<file path="src/rtl/regfile_write_queue.sv">
// Write-side front end for the 32x32 register file. Accepts results from the
// ALU (port A) and the load/mem unit (port B) and holds them in a small
// in-order FIFO. It drains one register write per cycle and offers two
// combinational forwarding lookups over the entries still queued.
module regfile_write_queue #(
  parameter int DEPTH = 4,
  parameter int AW    = 5,
  parameter int DW    = 32,
  localparam int PW   = $clog2(DEPTH),
  localparam int CW   = PW + 1
) (
  input  logic          clk,
  input  logic          rst,
  input  logic          a_valid,
  input  logic [AW-1:0] a_addr,
  input  logic [DW-1:0] a_data,
  output logic          a_ready,
  input  logic          b_valid,
  input  logic [AW-1:0] b_addr,
  input  logic [DW-1:0] b_data,
  output logic          b_ready,
  output logic          wr_enb,
  output logic [AW-1:0] wr_addr,
  output logic [DW-1:0] wr_data,
  input  logic [AW-1:0] q1_addr,
  output logic          q1_hit,
  output logic [DW-1:0] q1_data,
  input  logic [AW-1:0] q2_addr,
  output logic          q2_hit,
  output logic [DW-1:0] q2_data,
  output logic [CW-1:0] count,
  output logic          empty
);

  localparam logic [CW:0] FREE_ONE = (CW+1)'(1);
  localparam logic [CW:0] FREE_TWO = (CW+1)'(2);

  // Queue storage; contents are qualified by count, so it carries no reset.
  logic [AW-1:0] addr_mem_q [DEPTH];
  logic [DW-1:0] data_mem_q [DEPTH];

  logic [PW-1:0] head_q, head_d;
  logic [PW-1:0] tail_q, tail_d;
  logic [CW-1:0] count_q, count_d;

  logic          empty_c;
  logic          pop;
  logic [CW:0]   free;
  logic          a_push;
  logic          b_push;
  logic [PW-1:0] b_slot;

  assign empty_c = (count_q == '0);
  assign count   = count_q;
  assign empty   = empty_c;

  // The register file never back-pressures, so the head drains whenever
  // anything is queued. The write is suppressed while reset discards the queue.
  assign pop     = !empty_c;
  assign wr_enb  = pop && !rst;
  assign wr_addr = wr_enb ? addr_mem_q[head_q] : '0;
  assign wr_data = wr_enb ? data_mem_q[head_q] : '0;

  // Free slots include the one vacated by this cycle's pop.
  assign free = (CW+1)'(DEPTH) - {1'b0, count_q} + (empty_c ? '0 : FREE_ONE);

  // A has priority for the last slot; B only needs a second slot when A
  // actually occupies one (register 0 results never occupy a slot).
  assign a_ready = (free >= FREE_ONE);
  assign a_push  = a_valid && a_ready && (a_addr != '0);
  assign b_ready = (free >= FREE_TWO) || ((free >= FREE_ONE) && !a_push);
  assign b_push  = b_valid && b_ready && (b_addr != '0);

  // B lands behind A when both are pushed in the same cycle.
  assign b_slot = tail_q + PW'(a_push);

  // Next-state pointer and occupancy arithmetic; pointers wrap modulo DEPTH.
  always_comb begin
    head_d  = head_q + PW'(pop);
    tail_d  = tail_q + PW'(a_push) + PW'(b_push);
    count_d = count_q + CW'(a_push) + CW'(b_push) - CW'(pop);
  end

  // Control state: pointers and occupancy, cleared by reset.
  always_ff @(posedge clk) begin
    if (rst) begin
      head_q  <= '0;
      tail_q  <= '0;
      count_q <= '0;
    end else begin
      head_q  <= head_d;
      tail_q  <= tail_d;
      count_q <= count_d;
    end
  end

  // Entry storage writes at the tail, A first then B.
  always_ff @(posedge clk) begin
    if (!rst && a_push) begin
      addr_mem_q[tail_q] <= a_addr;
      data_mem_q[tail_q] <= a_data;
    end
    if (!rst && b_push) begin
      addr_mem_q[b_slot] <= b_addr;
      data_mem_q[b_slot] <= b_data;
    end
  end

  // Forwarding: scan from head (oldest) to tail (newest) so the last match wins.
  always_comb begin
    logic [PW-1:0] idx;
    idx     = '0;
    q1_hit  = 1'b0;
    q1_data = '0;
    q2_hit  = 1'b0;
    q2_data = '0;
    for (int i = 0; i < DEPTH; i++) begin
      idx = head_q + PW'(i);
      if (CW'(i) < count_q) begin
        if ((q1_addr != '0) && (addr_mem_q[idx] == q1_addr)) begin
          q1_hit  = 1'b1;
          q1_data = data_mem_q[idx];
        end
        if ((q2_addr != '0) && (addr_mem_q[idx] == q2_addr)) begin
          q2_hit  = 1'b1;
          q2_data = data_mem_q[idx];
        end
      end
    end
  end

endmodule

</file>
<file path="config.mk">
export PLATFORM = ihp-sg13g2
export DESIGN_NAME = regfile_write_queue
export DESIGN_NICKNAME = d
export VERILOG_FILES = /design/src/rtl/regfile_write_queue.sv
export SDC_FILE = /design/constraint.sdc
export NUM_CORES = 1
export LEC_CHECK = 0
export BUFFER_PORTS_ARGS = -buffer_cell sg13g2_buf_2
export CORE_ASPECT_RATIO = 1.5
export CORE_MARGIN = 20
export CORE_UTILIZATION = 45
export CTS_CLUSTER_DIAMETER = 40
export DETAILED_ROUTE_END_ITERATION = 10
export SLEW_MARGIN = 10
export SYNTH_ARGS = -nofsm -noshare
export SYNTH_HDL_FRONTEND = slang
export SYNTH_SLANG_ARGS = --single-unit
</file>
<file path="constraint.sdc">
create_clock -name clk -period 1.9 [get_ports clk]
set_input_delay 0.095 -clock clk [delete_from_list [all_inputs] [get_ports clk]]
set_output_delay 0.095 -clock clk [all_outputs]
set_load 0.05 [all_outputs]
</file>
==> results of run 1 <==
-- cells in the mapped netlist, types with 3 or more instances --
cell,count
sg13g2_mux4_1,84
sg13g2_nor2b_1,3
sg13g2_or2_1,8
sg13g2_inv_1,151
sg13g2_or3_1,3
sg13g2_nor2_1,106
sg13g2_nor3_2,6
sg13g2_nor3_1,38
sg13g2_a22oi_1,75
sg13g2_buf_1,59
sg13g2_nor4_1,7
sg13g2_mux2_1,212
sg13g2_and2_1,43
sg13g2_buf_16,11
sg13g2_o21ai_1,141
sg13g2_dfrbpq_1,155
sg13g2_xnor2_1,26
sg13g2_xor2_1,12
sg13g2_a221oi_1,68
sg13g2_nand4_1,4
sg13g2_nand3_1,68
sg13g2_buf_4,34
sg13g2_nand2b_1,3
sg13g2_buf_8,38
sg13g2_buf_2,64
sg13g2_and4_1,38
sg13g2_a21o_1,33
sg13g2_a21oi_1,78
sg13g2_nand2_1,47
-- routing by layer --
metal   track usage (%)  vias to the layer above
Metal1                -                     7260
Metal2             30.0                     6960
Metal3             18.3                      788
Metal4             1.49                       19
Metal5                0                        -
-- power by group through the flow --
stage	registers, W	clock network, W	logic (W)
after floorplan	0.00676	0	0.00549
after CTS	0.00724	0.00517	0.00759
final	0.00727	0.00515	0.00784
after detailed placement	0.00725	0	0.00724
after global routing	0.00740	0.00532	0.00841
after global placement	0.00716	0	0.00710
-- worst max-delay path, cell delays in order, from the launching register on --
cell,delay [ns]
sg13g2_dfrbpq_2,0.23
sg13g2_buf_2,0.12
sg13g2_buf_8,0.08
sg13g2_mux4_1,0.24
sg13g2_xnor2_1,0.08
sg13g2_nand4_1,0.20
sg13g2_buf_1,0.12
sg13g2_or4_1,0.26
sg13g2_buf_8,0.12
sg13g2_buf_8,0.08
sg13g2_o21ai_1,0.12
sg13g2_o21ai_1,0.16
sg13g2_buf_4,0.15
-- metrics by stage --
step	hold slack (ns)	util [%]	power (W)	setup WS, ns	cell area [um^2]
finish	0.0312	60.0	0.0203	-0.446	35100
global route	0.00915	60.0	0.0211	-0.573	35100
CTS	0.000288	58.9	0.0200	-0.431	34400
detailed placement	0.296	51.8	0.0145	-0.188	30300
global placement	0.293	51.8	0.0143	-0.129	30300
floorplan	0.222	-	0.0123	-0.0103	27800
-- flip-flops by register name (all words and copies together), names as in the netlist --
signal and cells:
data_mem_q 128, addr_mem_q 20, count 3, head_q 2
tail_q 2
-- final cells by class --
type / instances / area (um^2)
tie cells: 155 / 1120
clock inverters: 5 / 27.2
flip-flops and latches: 155 / 7600
repair buffers: 654 / 7880
fillers: 3049 / 23400
multi-input cells: 1110 / 15400
clock buffers: 49 / 2220
inverters: 151 / 827
-- cell families after synthesis --
logic type / share of synthesized area (%)
AO/OA/AOI/OAI: 15.8
AND/OR/NAND/NOR: 13.2
buffers and inverters: 14.0
multiplexers: 26.5
flip-flops: 28.5
XOR/XNOR: 2.07
other: 0.0273
-- worst max-delay path by stage --
stage                    startpoint          end  cells past startpoint
2_1_floorplan  head_q[1]$_SDFF_PP0_  q1_data[10]                     10
3_3_place_gp   head_q[1]$_SDFF_PP0_  q2_data[21]                     11
3_5_place_dp   head_q[0]$_SDFF_PP0_  q1_data[24]                     11
4_1_cts        head_q[1]$_SDFF_PP0_  q1_data[22]                     10
5_1_grt        head_q[0]$_SDFF_PP0_  q1_data[24]                     11
6_report       head_q[0]$_SDFF_PP0_  q2_data[25]                     12
-- repair_timing --
action,4_1_cts,5_1_grt
endpoints found under the hold margin,51,3
setup buffers,34,26
gates resized for setup,134,56
endpoints found under the setup margin,86,134
hold buffers,48,3
pin swaps,43,50
==> metrics.log, run 1 <==
[metrics] top cell type's share of synthesized area: 28.5%
[metrics] Max Cap Viol: 0
[metrics] fraction of power consumed by combinational cells: 38.7%
[metrics] cell internal power dissipation: 0.0139 W
[metrics] Avg Cell Area, Syn: 16.4 um^2
[metrics] I/O Pins: 198
[metrics] Setup TNS: -23.32 ns
[metrics] highest-count cells in the layout ignoring fill and taps: sg13g2_buf_2, sg13g2_mux2_1, sg13g2_buf_1, sg13g2_inv_1, sg13g2_tiehi
[metrics] highest attainable clock frequency: 426 MHz
[metrics] die boundary height: 338 um
[metrics] wire length per cell: 33.0 um
[metrics] Via density: 6.59
[metrics] via total after detailed routing: 15.0k
[metrics] total global routing overflow: 0
[metrics] sw power: 0.00635 W
[metrics] number of global-route vias before repair: 14.8k
[metrics] endpoint with the worst hold slack: data_mem_q[2][23]$_DFFE_PP_
[metrics] fraction of the yosys area taken by sequential cells: 28.5%
[metrics] DRC marker count from the first detailed-route iteration: 1033
[metrics] HPWL after detailed placement: 58.6 mm
[metrics] Leak Pwr: 1760 nW
[metrics] DRC violations left: 0
[metrics] Metal2 Wirelength: 37.3 mm
[metrics] count of port buffers added during placement: 197
[metrics] terminus of the critical flop-to-flop path: data_mem_q[3][12]$_DFFE_PP_
[metrics] cell area after technology mapping: 26600 um^2
[metrics] routed wire length: 75.1 mm
[metrics] Final Setup Violations: 66
[metrics] last weighted congestion value of the routability-driven placer: 0.557
[metrics] overall global routing resource usage: 12.1%
[metrics] number of CTS-inserted buffers: 49
[metrics] outcome: complete, but fails checks
[metrics] remaining antenna violation count: 0
[metrics] Metal3 routed WL: 31.7 mm
[metrics] area enclosed by the die boundary: 80600 um^2
[metrics] Initial Util: 45.6%
[metrics] Post-layout nets: 2364
[metrics] violations in the final reports: max-fanout violations, negative setup slack
[metrics] classification of the worst-slack hold path: in -> reg
[metrics] clock tree root buffer cell: sg13g2_buf_16
[metrics] Die X-Extent: 239 um
[metrics] clock tree from TritonCTS: built
[metrics] smallest setup slack after layout: -0.446 ns
[metrics] synth warn: 1
[metrics] antenna violations before repair: 0
[metrics] detailed-routed wire length on Metal4: 5.97 mm
[metrics] insertion delay of the later-clocked pin in the worst-skew pair: 0.30 ns
[metrics] maximum number of pins on one net before global-route repair: 17
[metrics] number of levels in the clock H-tree: 5
[metrics] setup slack, reg-to-reg: 0.15 ns
[metrics] Max IR drop VDD: 17.7 mV
[metrics] top metal layer carrying routed signals: Metal5
[metrics] count of pins over their slew limit: 0
[metrics] final worst path period share: 123%
[metrics] commonest register cell after synthesis: sg13g2_dfrbpq_1
[metrics] share of power burned in the clock network: 25.4%
[metrics] depth of the worst register-to-register path: 9
[metrics] count of clock tree sinks: 155
[metrics] number of optimization iterations in the first detailed-route pass: 5
[metrics] Cell Count Post-Placement: 2117
[metrics] data required time at the worst endpoint: 1.80 ns
[metrics] CP arrival: 2.25 ns
[metrics] maximum buffer depth of the clock tree: 3
[metrics] area of the core region: 58400 um^2
[metrics] worst-margin pin slew: 0.327 ns
[metrics] min-delay src: a_data[23]
[metrics] type of origin of the critical path: flip-flop
[metrics] sequential share of power: 35.9%
[metrics] largest fanout of any net on the critical path: 7
[metrics] CTS clock-pin slew for the worst setup and hold paths: 0.02 ns
[metrics] count of standard-cell rows: 78
[metrics] Crit. End Element: output pin
[metrics] fin cells: 2279
[metrics] most frequent standard cell in the layout excluding fill and tap cells: sg13g2_buf_2
[metrics] ratio of total power to cell area: 578 nW/um^2
[metrics] ranking of synthesized cells by area: sg13g2_dfrbpq_1, sg13g2_mux2_1, sg13g2_mux4_1
[metrics] max-fanout violation count: 1
[metrics] synthesized netlist cell count: 1623
[metrics] Diodes inserted: 0
[metrics] switching portion of total power: 31.3%
[metrics] Slew Limit Headroom: 87.0%
[metrics] distinct cell type count of the synthesized netlist: 35
[metrics] worst hold path cell count: 3
[metrics] category of the critical setup timing path: reg -> out
[metrics] count of state elements after synthesis: 155
[metrics] reg2reg start: count[2]$_SDFF_PP0_
[metrics] number of well-tap cells placed: 0
[metrics] Layout area overhead: 31.6%
[metrics] post-route clock skew: 0.0117 ns
[metrics] min cycle time layout: 2.35 ns
[metrics] wire length of the first global-routing pass: 111 mm
[metrics] RSZ-0062 raised after global routing: yes
[metrics] number of hold violations in the final report: 0
[metrics] cell type with the largest total area after synthesis: sg13g2_dfrbpq_1
[metrics] share of post-route cells with drive strength above 1: 21.5%
Note: power is estimated with default switching activity, not from simulation.
==> run 2: changes to the inputs <==
Settings changed: TNS_END_PERCENT set to 30.
==> metrics.log, run 2 (synthesis gave the netlist of run 1 again) <==
[metrics] maximum number of pins on one net before global-route repair: 17 (unchanged)
[metrics] Power, Total: 0.0202 W (-0.24%)
[metrics] Final Setup Violations: 66 (unchanged)
[metrics] outcome: complete, but fails checks
[metrics] Max Cap Viol: 0 (unchanged)
[metrics] worst slack after detailed placement: -0.188 ns (unchanged)
[metrics] via total after detailed routing: 15.0k (-0.39%)
[metrics] depth of the worst register-to-register path: 7 (-2)
[metrics] number of optimization iterations in the first detailed-route pass: 5 (unchanged)
[metrics] number of global-route vias before repair: 14.7k (-0.49%)
[metrics] highest attainable clock frequency: 426 MHz (about the same)
[metrics] DRC violations left: 0 (unchanged)
[metrics] highest-count cells in the layout ignoring fill and taps: sg13g2_buf_2, sg13g2_mux2_1, sg13g2_buf_1, sg13g2_inv_1, sg13g2_tiehi
[metrics] maximum buffer depth of the clock tree: 3 (unchanged)
[metrics] count of clock tree sinks: 155 (unchanged)
[metrics] register bank with the most flops: data_mem_q
[metrics] insertion delay of the later-clocked pin in the worst-skew pair: 0.30 ns (about the same)
[metrics] worst-margin pin slew: 0.523 ns (+0.196 ns)
[metrics] last weighted congestion value of the routability-driven placer: 0.557 (unchanged)
[metrics] final worst path period share: 123% (about the same)
[metrics] most frequent standard cell in the layout excluding fill and tap cells: sg13g2_buf_2
[metrics] slowest stage cell, crit path: sg13g2_a221oi_1
[metrics] remaining antenna violation count: 0 (unchanged)
[metrics] number of CTS-inserted buffers: 49 (unchanged)
[metrics] routed wire length: 75.1 mm (about the same)
[metrics] worst hold path cell count: 3 (unchanged)
[metrics] Slew Limit Headroom: 79.1% (-7.8 points)
[metrics] post-route clock skew: 0.0153 ns (+0.00359 ns)
[metrics] Diodes inserted: 0 (unchanged)
[metrics] count of standard-cell rows: 78 (unchanged)
[metrics] DRC marker count from the first detailed-route iteration: 993 (-3.9%)
[metrics] violations in the final reports: max-fanout violations, negative setup slack
[metrics] data required time at the worst endpoint: 1.80 ns (about the same)
[metrics] count of port buffers added during placement: 197 (unchanged)
[metrics] HPWL after detailed placement: 58.6 mm (unchanged)
[metrics] clock tree from TritonCTS: built
[metrics] area enclosed by the die boundary: 80600 um^2 (unchanged)
[metrics] RSZ-0062 raised after global routing: yes
[metrics] final-layout worst hold slack: 0.0377 ns (+0.00651 ns)
[metrics] number of well-tap cells placed: 0 (unchanged)
[metrics] number of hold violations in the final report: 0 (unchanged)
[metrics] wire length per cell: 33.1 um (+0.49%)
[metrics] total global routing overflow: 0 (unchanged)
[metrics] antenna violations before repair: 0 (unchanged)
[metrics] category of the critical setup timing path: reg -> out
[metrics] I/O Pins: 198 (unchanged)
[metrics] overall global routing resource usage: 12.1% (about the same)
[metrics] Die X-Extent: 239 um (unchanged)
[metrics] CTS clock-pin slew for the worst setup and hold paths: 0.02 ns (about the same)
[metrics] Via density: 6.60 (+0.13%)
[metrics] die boundary height: 338 um (unchanged)
[metrics] min cycle time layout: 2.34 ns (-0.000730 ns)
[metrics] Max IR drop VDD: 15.1 mV (-15%)
[metrics] Leak Pwr: 1760 nW (+0.26%)
[metrics] Post-layout nets: 2352 (-0.51%)
[metrics] Largest stage delay, worst path: 0.29 ns (+0.03 ns)
[metrics] type of origin of the critical path: flip-flop
[metrics] ratio of total power to cell area: 579 nW/um^2 (+0.26%)
[metrics] clock tree root buffer cell: sg13g2_buf_16
[metrics] area of the core region: 58400 um^2 (unchanged)
[metrics] Layout area overhead: 31.0%
[metrics] smallest setup slack after layout: -0.445 ns (+0.000730 ns)
[metrics] classification of the worst-slack hold path: in -> reg
[metrics] CP arrival: 2.25 ns (about the same)
[metrics] Crit. End Element: output pin
[metrics] count of pins over their slew limit: 0 (unchanged)
[metrics] CP cell instances: buf_2, buf_8, mux4_1, or3_1, a221oi_1, buf_4, buf_8, nand3_1, mux2_1, a221oi_1, buf_4
[metrics] largest fanout of any net on the critical path: 6 (-1)
[metrics] Initial Util: 45.6% (unchanged)
[metrics] wire length of the first global-routing pass: 111 mm (about the same)
[metrics] number of levels in the clock H-tree: 5 (unchanged)
[metrics] Setup TNS: -22.75 ns (+0.564 ns)
[metrics] flip-flop count of the largest register, all copies and words added: 128 (unchanged)
[metrics] max-fanout violation count: 1 (unchanged)
[metrics] share of post-route cells with drive strength above 1: 21.2% (-0.24 points)
-- run 2: metal layers --
| metal | wire length [um] | track usage, % |
|---|---|---|
| Metal3 | 31700 | 18.2 |
| Metal5 | 100 | 0 |
| Metal4 | 5640 | 1.18 |
| Metal2 | 37700 | 30.5 |
-- run 2: critical path, delay by kind of cell, from the launching register on --
kind,cells,cell delay [ns]
flops,1,0.25
simple gates,2,0.23
mux,2,0.29
buf+inv,5,0.69
compound gates,2,0.50
-- run 2: where the power goes --
part	switching, W	internal, W	total, W
logic	0.00391	0.00388	0.00779
clock network	0.00140	0.00374	0.00514
registers	0.00102	0.00625	0.00727
total	0.00634	0.0139	0.0202
-- run 2: per-stage QoR --
step           cell area, um^2  util [%]  instances
4_1_cts                  34100      58.3       2237
3_5_place_dp             30300      51.8       2117
5_1_grt                  34900      59.7       2267
2_1_floorplan            27800         -       1777
3_3_place_gp             30300      51.8       2117
6_report                 34900      59.7       2267
-- run 2: repair_timing --
item | CTS | global route
hold endpoints to repair | 51 | 4
gates resized for setup | 112 | 75
setup endpoints to repair | 86 | 141
pin swaps | 38 | 46
hold buffers | 48 | 5
setup buffers | 18 | 29
-- run 2: final cells by class --
cell class	count	area, um^2
Fill cell	3076	23600
Multi-Input combinational cell	1110	15400
Timing Repair Buffer	642	7730
Sequential cell	155	7600
Clock buffer	49	2220
Tie cell	155	1120
Inverter	151	827
Clock inverter	5	27.2
-- run 2: final timing paths --
path | from | endpoint | slack (ns)
worst min-delay path | b_data[30] | data_mem_q[0][30]$_DFFE_PP_ | 0.04
worst min register to register | data_mem_q[2][27]$_DFFE_PP_ | data_mem_q[2][27]$_DFFE_PP_ | 0.33
worst max-delay path | head_q[0]$_SDFF_PP0_ | q1_data[24] | -0.44
worst max register to register | count[2]$_SDFF_PP0_ | data_mem_q[3][12]$_DFFE_PP_ | 0.02
==> run 3: changes to the inputs <==
--- a/config.mk
+++ b/config.mk
@@ -8,2 +8,3 @@
 export BUFFER_PORTS_ARGS = -buffer_cell sg13g2_buf_2
+export CAP_MARGIN = 10
 export CORE_ASPECT_RATIO = 1.5
==> constraint.sdc (replaced) <==
create_clock -name clk -period 1.9 [get_ports clk]
set_input_delay 0.19 -clock clk [delete_from_list [all_inputs] [get_ports clk]]
set_output_delay 0.19 -clock clk [all_outputs]
set_load 0.05 [all_outputs]
==> metrics.log, run 3 (synthesis gave the netlist of run 1 again) <==
[metrics] count of standard-cell rows: 78 (unchanged)
[metrics] largest fanout of any net on the critical path: 8 (+2)
[metrics] last weighted congestion value of the routability-driven placer: 0.560 (+0.54%)
[metrics] area of the core region: 58400 um^2 (unchanged)
[metrics] DRC marker count from the first detailed-route iteration: 1169 (+18%)
[metrics] count of clock tree sinks: 155 (unchanged)
[metrics] count of port buffers added during placement: 197 (unchanged)
[metrics] antenna violations before repair: 0 (unchanged)
[metrics] CP cell instances: buf_8, buf_2, mux4_1, buf_2, xor2_1, nor2_2, nand3_1, buf_4, buf_1, a221oi_1, o21ai_1, buf_4
[metrics] Max Cap Viol: 0 (unchanged)
[metrics] most frequent standard cell in the layout excluding fill and tap cells: sg13g2_buf_1
[metrics] min-delay src: rst
[metrics] die boundary height: 338 um (unchanged)
[metrics] DRC violations left: 0 (unchanged)
[metrics] number of hold buffers added after cts: 0 (-100%)
[metrics] reg2reg start: count[2]$_SDFF_PP0_
[metrics] via total after detailed routing: 15.2k (+1.3%)
[metrics] min cycle time layout: 2.40 ns (+0.0591 ns)
[metrics] worst-margin pin slew: 0.283 ns (-0.240 ns)
[metrics] depth of the worst register-to-register path: 9 (+2)
[metrics] Diodes inserted: 0 (unchanged)
[metrics] maximum number of pins on one net before global-route repair: 17 (unchanged)
[metrics] worst slack after detailed placement: -0.372 ns (-0.184 ns)
[metrics] maximum buffer depth of the clock tree: 3 (unchanged)
[metrics] Leak Pwr: 1740 nW (-1.1%)
[metrics] Slew Limit Headroom: 88.7% (+9.6 points)
[metrics] number of levels in the clock H-tree: 5 (unchanged)
[metrics] I/O Pins: 198 (unchanged)
[metrics] number of global-route vias before repair: 14.5k (-1.3%)
[metrics] area enclosed by the die boundary: 80600 um^2 (unchanged)
[metrics] flip-flop count of the largest register, all copies and words added: 128 (unchanged)
[metrics] highest-count cells in the layout ignoring fill and taps: sg13g2_buf_1, sg13g2_mux2_1, sg13g2_buf_2, sg13g2_inv_1, sg13g2_tiehi
[metrics] worst hold path cell count: 2 (-1)
[metrics] number of hold violations in the final report: 0 (unchanged)
[metrics] Initial Util: 45.6% (unchanged)
[metrics] Crit. End Element: output pin
[metrics] count of pins over their slew limit: 0 (unchanged)
[metrics] Largest delay share family, worst path: buffers and inverters
[metrics] RSZ-0062 raised after global routing: yes
[metrics] highest attainable clock frequency: 416 MHz (-2.5%)
[metrics] CTS clock-pin slew for the worst setup and hold paths: 0.02 ns (about the same)
[metrics] Layout area overhead: 32.4%
[metrics] total global routing overflow: 0 (unchanged)
[metrics] number of well-tap cells placed: 0 (unchanged)
[metrics] ratio of total power to cell area: 592 nW/um^2 (+2.2%)
[metrics] violations in the final reports: max-fanout violations, negative setup slack
[metrics] type of origin of the critical path: flip-flop
[metrics] Via density: 6.67 (+1.0%)
[metrics] Fill cells: 3082 (+0.20%)
[metrics] wire length per cell: 33.3 um (+0.60%)
[metrics] post-route clock skew: 0.00855 ns (-0.00673 ns)
[metrics] overall global routing resource usage: 12.0% (-0.077 points)
[metrics] Setup TNS: -26.72 ns (-3.97 ns)
[metrics] outcome: complete, but fails checks
[metrics] HPWL after detailed placement: 59.7 mm (+1.9%)
[metrics] number of CTS-inserted buffers: 49 (unchanged)
[metrics] clock tree from TritonCTS: built
[metrics] Post-Route Utilization: 60.3% (+0.65 points)
[metrics] routed wire length: 75.8 mm (+0.91%)
[metrics] classification of the worst-slack hold path: in -> reg
[metrics] Max IR drop VDD: 10.5 mV (-31%)
[metrics] category of the critical setup timing path: reg -> out
[metrics] number of buffers and inverters on the critical path: 6 (+1)
[metrics] final worst path period share: 127% (+3.1 points)
[metrics] remaining antenna violation count: 0 (unchanged)
[metrics] terminus of the critical flop-to-flop path: data_mem_q[1][31]$_DFFE_PP_
[metrics] endpoint with the worst hold slack: count[0]$_SDFF_PP0_
[metrics] register bank with the most flops: data_mem_q
[metrics] wire length of the first global-routing pass: 110 mm (-1.1%)
[metrics] share of post-route cells with drive strength above 1: 22.6% (+1.3 points)
[metrics] data required time at the worst endpoint: 1.71 ns (-0.09 ns)
[metrics] insertion delay of the later-clocked pin in the worst-skew pair: 0.30 ns (about the same)
[metrics] Post-layout nets: 2358 (+0.26%)
[metrics] max-fanout violation count: 1 (unchanged)
[metrics] Largest stage delay, worst path: 0.25 ns (-0.04 ns)
[metrics] CP arrival: 2.21 ns (-0.04 ns)
[metrics] Die X-Extent: 239 um (unchanged)
[metrics] slowest stage cell, crit path: sg13g2_mux4_1
[metrics] Final Setup Violations: 66 (unchanged)
[metrics] final-layout worst hold slack: 0.0925 ns (+0.0547 ns)
[metrics] clock tree root buffer cell: sg13g2_buf_16
[metrics] setup slack, reg-to-reg: 0.05 ns (+0.03 ns)
[metrics] smallest setup slack after layout: -0.504 ns (-0.0591 ns)
[metrics] number of optimization iterations in the first detailed-route pass: 4 (-1)
==> run 3: cell count changes in the layout (fill, tap and decap cells not counted), moves of 7 or more <==
cell and delta:
sg13g2_buf_1 +47, sg13g2_buf_16 +7, sg13g2_buf_2 -21, sg13g2_buf_8 +27, sg13g2_dlygate4sd3_1 -53, sg13g2_nor3_1 -16, sg13g2_nor3_2 +16
==> run 3: power by group <==
part,switching (W),total [W],internal (W)
sequential,0.00101,0.00726,0.00625
clock,0.00136,0.00511,0.00374
combinational,0.00415,0.00852,0.00436
==> run 3: metrics by stage <==
| stage | std cells | cell area, um^2 | total power, W |
|---|---|---|---|
| after floorplan | 1777 | 27800 | 0.0123 |
| after global placement | 2179 | 31200 | 0.0147 |
| after detailed placement | 2179 | 31200 | 0.0149 |
| after CTS | 2251 | 34300 | 0.0203 |
| after global routing | 2274 | 35300 | 0.0218 |
| final | 2274 | 35300 | 0.0209 |
==> run 3: worst reg2reg max path: stages (launching register included) <==
cell and delay, ns:
sg13g2_dfrbpq_2 0.22, sg13g2_nor2b_2 0.12, sg13g2_a221oi_1 0.24, sg13g2_buf_4 0.19, sg13g2_and2_1 0.13, sg13g2_a22oi_1 0.16
sg13g2_nor3_2 0.17, sg13g2_buf_4 0.17, sg13g2_buf_4 0.15, sg13g2_mux2_1 0.18
==> run 3: metal layers <==
layer	track usage, %	wire length [um]	part of all wire (%)	vias to the layer above
Metal1	-	-	-	7248
Metal2	31.5	38900	51	7122
Metal3	17.5	31100	41	791
Metal4	0.606	5780	7.6	6
Metal5	0	25	0.033	-
==> run 3: worst max-delay path by stage <==
stage / slack, ns / cells after the start / startpoint / to
after floorplan: -0.11 / 10 / head_q[1]$_SDFF_PP0_ / q1_data[10]
after CTS: -0.51 / 13 / head_q[1]$_SDFF_PP0_ / q2_data[0]
after global routing: -0.66 / 12 / head_q[1]$_SDFF_PP0_ / q1_data[9]
after global placement: -0.34 / 12 / head_q[1]$_SDFF_PP0_ / q1_data[0]
final: -0.50 / 12 / head_q[1]$_SDFF_PP0_ / q2_data[1]
after detailed placement: -0.37 / 12 / head_q[1]$_SDFF_PP0_ / q1_data[0]
==> run 3: repair_timing <==
item | in CTS | in global routing
setup endpoints to repair | 88 | 147
gates resized for setup | 112 | 101
pin swaps | 47 | 64
setup buffers | 17 | 28
==> run 3: final cells by class <==
| class | instances | area, um^2 | share of cell area, % |
|---|---|---|---|
| multi-input combinational | 1110 | 15500 | 43.9 |
| timing repair buffer | 648 | 7960 | 22.6 |
| sequential | 155 | 7600 | 21.5 |
| clock buffer | 50 | 2230 | 6.32 |
| tie | 155 | 1120 | 3.19 |
| inverter | 151 | 827 | 2.35 |
| clock inverter | 5 | 27.2 | 0.0772 |
